==> src/rtl/adder_pg_sum_pipe.sv <==
// Two-stage G/P-in, carry-in, sum-out shell around an external prefix carry network; ADDER_PG_SUB_EN adds subtract.
// Latency: result valid one edge after the accept edge; holds 2 beats, in_ready falls when both stages are full and out_ready is low.
module adder_pg_sum_pipe #(
  parameter int N = 32
) (
  input  logic         clk,
  input  logic         rst,
  input  logic         in_valid,
  output logic         in_ready,
  input  logic [N-1:0] in_a,
  input  logic [N-1:0] in_b,
  input  logic         in_cin,
`ifdef ADDER_PG_SUB_EN
  input  logic         in_sub,
`endif
  output logic [N:0]   pg_g,
  output logic [N:1]   pg_p,
  input  logic [N:0]   pg_c,
  output logic         out_valid,
  input  logic         out_ready,
  output logic [N-1:0] out_sum,
  output logic         out_cout,
  output logic         out_ovf,
  output logic         out_zero
);

  logic         r_s1_valid;
  logic         r_s2_valid;
  logic [N-1:0] r_a;
  logic [N-1:0] r_b;
  logic         r_cin;
  logic [N-1:0] r_sum;
  logic         r_cout;
  logic         r_ovf;
  logic         r_zero;

  logic         w_sub;
  logic         w_s2_free;
  logic         w_accept;
  logic         w_advance;
  logic [N-1:0] w_b_eff;
  logic [N-1:0] w_sum;

  assign w_s2_free = !r_s2_valid || out_ready;
  assign in_ready  = !r_s1_valid || w_s2_free;
  assign w_accept  = in_valid && in_ready;
  assign w_advance = r_s1_valid && w_s2_free;

`ifdef ADDER_PG_SUB_EN
  logic r_sub;

  always_ff @(posedge clk) begin
    if (rst) begin
      r_sub <= 1'b0;
    end else if (w_accept) begin
      r_sub <= in_sub;
    end
  end

  assign w_sub = r_sub;
`else
  assign w_sub = 1'b0;
`endif

  // Subtract is A + ~B + 1: invert B and force the carry-in, ignoring cin.
  assign w_b_eff = r_b ^ {N{w_sub}};
  assign pg_g    = {r_a & w_b_eff, r_cin | w_sub};
  assign pg_p    = r_a ^ w_b_eff;

  assign w_sum   = pg_p ^ pg_c[N-1:0];

  always_ff @(posedge clk) begin
    if (rst) begin
      r_s1_valid <= 1'b0;
      r_a        <= '0;
      r_b        <= '0;
      r_cin      <= 1'b0;
    end else begin
      if (w_accept) begin
        r_a   <= in_a;
        r_b   <= in_b;
        r_cin <= in_cin;
      end
      if (w_accept) begin
        r_s1_valid <= 1'b1;
      end else if (w_advance) begin
        r_s1_valid <= 1'b0;
      end
    end
  end

  // Stage 2 only reloads when free, so outputs hold steady under backpressure.
  always_ff @(posedge clk) begin
    if (rst) begin
      r_s2_valid <= 1'b0;
      r_sum      <= '0;
      r_cout     <= 1'b0;
      r_ovf      <= 1'b0;
      r_zero     <= 1'b0;
    end else if (w_advance) begin
      r_s2_valid <= 1'b1;
      r_sum      <= w_sum;
      r_cout     <= pg_c[N];
      r_ovf      <= pg_c[N] ^ pg_c[N-1];
      r_zero     <= ~|w_sum;
    end else if (out_ready) begin
      r_s2_valid <= 1'b0;
    end
  end

  assign out_valid = r_s2_valid;
  assign out_sum   = r_sum;
  assign out_cout  = r_cout;
  assign out_ovf   = r_ovf;
  assign out_zero  = r_zero;

endmodule
==> config.mk <==
export PLATFORM = ihp-sg13g2
export DESIGN_NAME = adder_pg_sum_pipe
export DESIGN_NICKNAME = d
export VERILOG_FILES = /design/src/rtl/adder_pg_sum_pipe.sv
export SDC_FILE = /design/constraint.sdc
export NUM_CORES = 1
export LEC_CHECK = 0
export BUFFER_PORTS_ARGS = -buffer_cell sg13g2_buf_2
export CAP_MARGIN = 20
export CORE_MARGIN = 22
export CORE_UTILIZATION = 55
export DETAILED_ROUTE_END_ITERATION = 10
export MAX_ROUTING_LAYER = Metal4
export PLACE_DENSITY = 0.88
export SLEW_MARGIN = 20
export SYNTH_ARGS = -nofsm -noshare
export SYNTH_HDL_FRONTEND = slang
export SYNTH_SLANG_ARGS = --single-unit
==> constraint.sdc <==
create_clock -name clk -period 2.68 [get_ports clk]
set_input_delay 0 -clock clk [delete_from_list [all_inputs] [get_ports clk]]
set_output_delay 0 -clock clk [all_outputs]
set_load 0.02 [all_outputs]
==> metrics.txt, run 1 <==
maximum clock frequency=around 0.66 GHz; clock-pin slew on the worst setup and hold paths=approximately 40 ps; CTS Root Buffer Type=buf_4; post-DP HPWL=between 15 and 20 mm; hold slack=23.1 ps; Metal3 Routed Length=9.90 mm; Row Count=34; # Taps=0; Peak VDD IR=0.00208 V; largest net degree at the start of global routing=17; capturing element type of the critical path=flop; most frequent cells in the layout=203 x buf_2, 187 x nand2_1, 103 x dlygate4sd3_1; status=finished with violations; Worst R2R Start=out_valid$_SDFFE_PP0P_; vias per cell=5.47; WL per Instance=around 28 um; clk sinks=approximately 100; Metal4 wire length=2.14 mm; # Max-Cap Violations=0; Post-layout nets=between 1k and 1.5k; DRC violations left=0; antenna violations before repair=0; GRT overflow=0; Fillers=600; clock buffer depth=2; hold_sp=pg_c[5]; cell area power density=between 200 and 300 mW/mm^2; cell count after synthesis=559; First-pass DRT Iterations=5; max-fanout violation count=1; Skew-Pair Late Insertion Delay=roughly 340 ps; part of the Yosys area used for sequential elements=between 50% and 60%; Worst Path Class, Setup=flop to flop; placed cells=870; CP startpoint=out_valid$_SDFFE_PP0P_; Synth Area per Inst=roughly 17 um^2; FF+latch count, synth=102; setup bufs post-CTS=0; initial core utilization=a little under three fifths; failing checks=fanout limit; Worst Hold Class=input pin to flop; CP required=roughly 2900 ps; Non-Filler Instances=approximately 1.0k; fin crit period=1520 ps; final WL=roughly 28 mm; Distinct cells, synth=23; vias in the first global route=5,433; Chip Width=174 um; most common cell after layout, fill and taps aside=buf_2; RSZ-0062 raised after global routing=no; Antenna Nets Post-Route=0; DRT iter0 DRCs=330; Slew HR=approximately nine tenths; Fin Clk Skew=a little under 6 ps; Final Hold Viols=0; die footprint=approximately 0.030 mm^2; n_diodes=0; Routed Metal2 length=around 16 mm; vias after detailed routing=5,474; TritonCTS clock tree=built; # setup viols final=0; uppermost layer routed=Metal4; yosys warns=1; setup_tns=0 ps; max-slew violations=0; Lkg Pwr=slightly below 300 nW; total CTS buffers=17; # port buffers=roughly 200; Die H=174 um; share of cells above drive strength 1=approximately 22%; Netlist Area Pre-Place=0.00927 mm^2; # IOs=204; Slew @ Worst Pin=around 210 ps; Area growth, synth to finish=49.5%; core box area=~0.017 mm^2; crit path max fanout=8; total power after layout=approximately 3.6 mW; first-pass GRT wire length=41.4 mm; All-Layer GR Usage=roughly 17%; H-tree levels=4; crit path launch type=flop; Final period util=a little under three fifths; Worst Path Arrival=between 1500 and 2000 ps; GPL Wtd Cong=between 0.7 and 0.8
[synth_stat cells]
library cell / count / area, um^2
buf_2: 6 / 54.4
nand2b_1: 1 / 9.07
a21oi_1: 100 / 907
tiehi: 1 / 7.26
nor3_1: 2 / 18.1
nor4_2: 3 / 65.3
nor2b_1: 1 / 9.07
and2_1: 34 / 308
or2_1: 1 / 9.07
nand4_1: 2 / 21.8
xnor2_1: 5 / 72.6
nor2_1: 15 / 109
a21o_1: 1 / 12.7
nand2_1: 187 / 1360
nand3_1: 2 / 18.1
nor4_1: 3 / 32.7
xor2_1: 60 / 871
buf_8: 7 / 165
inv_1: 2 / 10.9
buf_4: 5 / 72.6
buf_1: 18 / 131
dfrbpq_1: 102 / 5000
nand2_2: 1 / 10.9
[worst max-delay path: stages, from the launching register on]
cell	delay, ps
dfrbpq_1	190
nand2b_1	80
or2_1	130
and2_1	200
buf_1	210
buf_1	180
buf_1	200
nand2_1	110
a21oi_1	100
[power breakdown]
group | switching, mW | internal (mW)
Clock | 0.389 | 0.462
Sequential | 0.0427 | 2.16
Combinational | 0.288 | 0.249
Total | 0.720 | 2.87
[sequential cells by signal, summed over array words and instances (netlist names)]
signal      count
out_zero        1
r_cin           1
out_ovf         1
out_cout        1
out_sum        32
r_a            32
out_valid       1
r_b            32
r_s1_valid      1
[worst paths after layout]
check | end | slack [ps] | cells after the start
max | r_a[3]$_SDFFE_PP0P_ | 1160 | 8
max reg2reg | r_a[3]$_SDFFE_PP0P_ | 1160 | 8
min reg2reg | out_sum[17]$_SDFFE_PP0P_ | 300 | 2
min | out_sum[5]$_SDFFE_PP0P_ | 20 | 4
[layout make-up]
class	instances	area [um^2]	area share, %
sequential	102	5000	36.0
clock inverter	10	54.4	0.393
timing repair buffer	349	3840	27.7
inverter	2	10.9	0.0785
clock buffer	17	392	2.83
tie	102	740	5.34
multi-input combinational	418	3830	27.6
[metal layers]
metal	global-route usage, %	vias up
Metal5	-	-
Metal4	1.39	0
Metal2	34.9	2573
Metal1	-	2639
Metal3	15.4	262
[stage by stage]
stage	utilization [%]	setup slack (ps)	cell area (um^2)
CTS	83.2	1210	13900
finish	83.2	1160	13900
global placement	70.4	1340	11700
detailed placement	70.4	1230	11700
floorplan	-	1480	10000
global route	83.2	1050	13900
[kinds of logic after synthesis]
| family | Yosys count | synth area share (%) |
|---|---|---|
| buffers and inverters | 38 | 4.68 |
| and+or+nand+nor | 252 | 21.2 |
| other | 1 | 0.0783 |
| DFF | 102 | 53.9 |
| AOI/OAI and AO/OA | 101 | 9.92 |
| xor gates and xnor gates | 65 | 10.2 |
[repair_timing]
item                                    CTS  global route
endpoints found under the setup margin    0             0
endpoints found under the hold margin   101             0
hold buffers                            103             0
gates resized for setup                   0             0
(Power assumes the default switching activity.)
==> run 2: changes to the inputs <==
CORE_UTILIZATION = 51   (was 55)
PLACE_DENSITY = 0.82   (was 0.88)
clock period = 1.5 ns   (was 2.68 ns; I/O delays follow)
==> metrics.txt, run 2 (synthesized netlist as in run 1, its figures left out) <==
status=finished with violations; failing checks=fanout limit; maximum clock frequency=between 0.7 and 0.8 GHz; most frequent cells in the layout=207 x buf_2, 187 x nand2_1, 102 x dfrbpq_1, 102 x tiehi; First-pass DRT Iterations=5; Internal Power=approximately 5.1 mW; CP startpoint=r_a[15]$_SDFFE_PP0P_; Worst Hold Class=input pin to flop; Net Sw Frac=about a fifth; # Taps=0; Slew @ Worst Pin=209 ps; Post-layout nets=1,095; # IOs=204; Seq pwr share=61.5%; final WL=around 26 mm; vias after detailed routing=5,255; share of cells above drive strength 1=between 20% and 30%; r2r setup slk=160 ps; GRT overflow=0; crit path max fanout=3; capturing element type of the critical path=flop; DRC violations left=0; most common cell after layout, fill and taps aside=buf_2; Row Count=35; reg2reg end=out_zero$_SDFFE_PP0P_; Die H=179 um; initial core utilization=a little over half; H-tree levels=4; Non-Filler Instances=between 1k and 1.5k; # port buffers=~200; R2R depth=6; n_diodes=0; Peak VDD IR=between 0.02 and 0.025 V; crit path launch type=flop; first-pass GRT wire length=between 30 and 40 mm; Area growth, synth to finish=50.0%; largest net degree at the start of global routing=17; fin crit period=between 1000 and 1500 ps; Slew HR=around nine tenths; # setup viols final=0; Skew-Pair Late Insertion Delay=~330 ps; TritonCTS clock tree=built; Worst R2R Start=r_a[15]$_SDFFE_PP0P_; CP required=roughly 1700 ps; cell area power density=460 mW/mm^2; All-Layer GR Usage=15.6%; clock-pin slew on the worst setup and hold paths=roughly 40 ps; Lkg Pwr=roughly 360 nW; vias in the first global route=about 5.4k; Antenna Nets Post-Route=0; Combinational Power Share=14.9%; Final period util=between 80% and 90%; core box area=0.0178 mm^2; Chip Width=approximately 180 um; RSZ-0062 raised after global routing=no; GPL Wtd Cong=0.728; Worst Path Class, Setup=flop to flop; WL per Instance=around 26 um; setup bufs post-CTS=0; total CTS buffers=17; antenna violations before repair=0; CTS Root Buffer Type=buf_4; vias per cell=~5.2; Hold Path Depth=5; post-DP HPWL=about 19 mm; max-slew violations=0; clock share of power=between 20% and 30%; Worst Path Arrival=between 1500 and 2000 ps; Critical path destination=out_zero$_SDFFE_PP0P_; die footprint=~0.032 mm^2; clock buffer depth=2; # Max-Cap Violations=0; P_sw=1.26 mW; setup_tns=0 ps; Fin Clk Skew=~5.2 ps; placed cells=just under 900; Final Hold Viols=0; DRT iter0 DRCs=336; max-fanout violation count=1; clk sinks=~100
## run 2: changes by cell type in the layout (fill, tap and decap cells not counted)
cell,previous run,this run
buf_2,203,207
buf_1,43,40
dlygate4sd3_1,103,100
buf_8,16,18
buf_4,1,2
nor4_1,3,2
nor4_2,3,4
## run 2: worst min path at each step
stage | from | end | slack [ps]
final | pg_c[7] | out_sum[7]$_SDFFE_PP0P_ | 8
after CTS | pg_c[7] | out_sum[7]$_SDFFE_PP0P_ | 4
after global routing | pg_c[7] | out_sum[7]$_SDFFE_PP0P_ | 10
after detailed placement | in_a[3] | r_a[3]$_SDFFE_PP0P_ | 170
after global placement | in_b[22] | r_b[22]$_SDFFE_PP0P_ | 170
after floorplan | in_valid | r_s1_valid$_SDFFE_PP0P_ | 100
## run 2: power groups by stage
stage | clock [mW] | combinational, mW | sequential [mW]
final | 1.51 | 0.950 | 3.94
after global routing | 1.62 | 1.03 | 3.94
after CTS | 1.54 | 0.927 | 3.93
after detailed placement | 0 | 0.763 | 3.97
after global placement | 0 | 0.749 | 3.96
after floorplan | 0 | 0.421 | 3.99
## run 2: per-stage QoR
| step | cell area [um^2] | power (mW) | setup WS, ps | hold slack, ps | utilization (%) |
|---|---|---|---|---|---|
| 6_report | 13900 | 6.40 | 160 | 8.12 | 78.2 |
| 3_3_place_gp | 11800 | 4.71 | 141 | 169 | 66.4 |
| 4_1_cts | 13900 | 6.40 | 82.2 | 3.95 | 78.1 |
| 2_1_floorplan | 10000 | 4.41 | 296 | 103 | - |
| 3_5_place_dp | 11800 | 4.74 | 103 | 174 | 66.4 |
| 5_1_grt | 13900 | 6.60 | 67.5 | 14.1 | 78.2 |
## run 2: area by class of cell
cell class	count	area (um^2)
inverters	2	10.9
repair buffers	350	3860
clock buffers	17	392
fillers	698	3880
multi-input cells	418	3840
clock inverters	10	54.4
flip-flops and latches	102	5000
tie cells	102	740
## run 2: critical path, stage by stage (launching register included)
cell,delay (ps)
dfrbpq_1,210
xor2_1,160
xor2_1,170
nor4_2,200
nand3_1,190
nor4_2,200
a21o_1,100
## run 2: repair_timing
action | CTS | global route
gates resized for setup | 0 | 1
endpoints found under the setup margin | 0 | 1
hold buffers | 100 | 0
endpoints found under the hold margin | 101 | 0
## run 2: layer usage
metal / wire, um / GRT usage (%)
Metal2: 14200 / 30.7
Metal3: 10400 / 15.2
Metal4: 1780 / 1.07
Metal5: 0 / -
==> run 3: changes to the inputs <==
CELL_PAD_IN_SITES_DETAIL_PLACEMENT = 0   (was unset)
CELL_PAD_IN_SITES_GLOBAL_PLACEMENT = 1   (was unset)
CORE_UTILIZATION = 39   (was 51)
PLACE_DENSITY = unset   (was 0.82)
PLACE_DENSITY_LB_ADDON = 0.1   (was unset)
==> metrics.txt, run 3 (synthesized netlist as in run 1, its figures left out) <==
status=finished with violations; failing checks=fanout limit; Metal2 GRT Util=between 20% and 30%; Placement Setup Slack=around 230 ps; fin crit period=approximately 1400 ps; Chip Width=198 um; Metal3 GRT Util=between 10% and 20%; Final WS setup=approximately 130 ps; n_diodes=0; Final Hold Viols=0; All-Layer GR Usage=11.8%; first-pass GRT wire length=~37 mm; Internal Power=approximately 5.9 mW; busiest grt layer=Metal2; total power after layout=about 7.3 mW; capturing element type of the critical path=flop; # Taps=0; final WL=approximately 25 mm; cell area power density=512 mW/mm^2; H-tree levels=4; Metal4 Track Usage GR=0%; P_sw=about 1.4 mW; Post-layout nets=about 1.1k; clock buffer depth=2; Skew-Pair Late Insertion Delay=~300 ps; GPL Wtd Cong=between 0.7 and 0.8; # IOs=204; Worst Hold Class=input pin to flop; placed inst area=about 0.012 mm^2; most common cell after layout, fill and taps aside=buf_2; Seq pwr share=a little over half; max-slew violations=0; fin area=roughly 0.014 mm^2; Net Sw Frac=a little under a fifth; Lkg Pwr=roughly 660 nW; # Max-Cap Violations=0; First-pass DRT Iterations=4; Slew @ Worst Pin=between 300 and 400 ps; Fin Clk Skew=around 4.1 ps; Worst Path Arrival=approximately 1600 ps; maximum clock frequency=approximately 0.73 GHz; clock-pin slew on the worst setup and hold paths=~30 ps; Combinational Power Share=between 10% and 20%; most frequent cells in the layout=218 x buf_2, 186 x nand2_1, 102 x dfrbpq_1, 102 x tiehi, 100 x a21oi_1; Final period util=about nine tenths; share of cells above drive strength 1=a little under a quarter; DRT iter0 DRCs=approximately 150; Antenna Nets Post-Route=0; # port buffers=slightly above 200; Slew HR=just under 90%; Peak VDD IR=0.0104 V; Area growth, synth to finish=54.0%; vias after detailed routing=roughly 4.8k; initial core utilization=about two fifths; crit path max fanout=8; core box area=0.0233 mm^2; post-DP HPWL=roughly 20 mm; total CTS buffers=17; TritonCTS clock tree=built; Die H=about 200 um; RSZ-0062 raised after global routing=no; clock share of power=~33%; Fillers=between 1k and 1.5k; WL per Instance=between 20 and 25 um; CTS Root Buffer Type=buf_8; Row Count=40; antenna violations before repair=0; # setup viols final=0; GRT overflow=0; crit path launch type=flop; vias in the first global route=approximately 5.4k; clk sinks=just over 100; die footprint=just under 0.04 mm^2; DRC violations left=0; setup_tns=0 ps; CP required=roughly 1700 ps; max-fanout violation count=1; Worst Path Class, Setup=flop to flop; vias per cell=a little under 5; largest net degree at the start of global routing=17
-- run 3: changes by cell type in the layout (fill, tap and decap cells not counted), sizes merged --
cell / change
buf: +11
dlygate4sd3: -3
-- run 3: final cells by class --
type	instances	area, um^2	share of cell area (%)
timing repair buffer	358	3890	27.2
multi-input combinational	418	3840	26.9
clock buffer	17	749	5.25
inverter	2	10.9	0.0762
tie	102	740	5.18
sequential	102	5000	35.0
clock inverter	10	54.4	0.381
-- run 3: repair_timing --
| action | in CTS | in global routing |
|---|---|---|
| setup buffers | 0 | 0 |
| hold buffers | 97 | 0 |
| hold endpoints to repair | 97 | 0 |
| endpoints found under the setup margin | 0 | 1 |
| resized for setup | 0 | 2 |
-- run 3: layer usage --
metal	routed length (um)	part of all wire [%]	vias up
Metal5	0	0	-
Metal3	10900	45	30
Metal1	-	-	2665
Metal4	233	0.95	0
Metal2	13400	54	2153
-- run 3: through the flow --
step	utilization [%]	cells	hold WS, ps
global placement	51.0	884	172
CTS	61.3	1009	9.39
global route	61.3	1009	13.8
detailed placement	51.0	885	175
finish	61.3	1009	23.3
floorplan	-	660	103
-- run 3: worst max-delay path: stages (launching register included) --
cell           delay, ps
dfrbpq_1             180
nand2b_1             130
nand2_2              110
buf_2                150
buf_2                150
nand2_1               70
a21oi_1               80
dlygate4sd3_1        380
-- run 3: path summary, 6_finish.rpt --
kind	cells past startpoint	slack, ps	endpoint	startpoint
max reg2reg	7	130	out_sum[19]$_SDFFE_PP0P_	out_valid$_SDFFE_PP0P_
min reg2reg	2	300	out_sum[18]$_SDFFE_PP0P_	out_sum[18]$_SDFFE_PP0P_
max	7	130	out_sum[19]$_SDFFE_PP0P_	out_valid$_SDFFE_PP0P_
min	5	20	out_sum[7]$_SDFFE_PP0P_	pg_c[7]
-- run 3: power groups by stage --
stage | combinational (mW) | sequential, mW | clock [mW]
2_1_floorplan | 0.421 | 3.99 | 0
3_3_place_gp | 0.771 | 3.97 | 0
3_5_place_dp | 0.777 | 3.97 | 0
4_1_cts | 0.936 | 3.94 | 2.50
5_1_grt | 1.02 | 3.95 | 2.60
6_report | 0.936 | 3.94 | 2.44
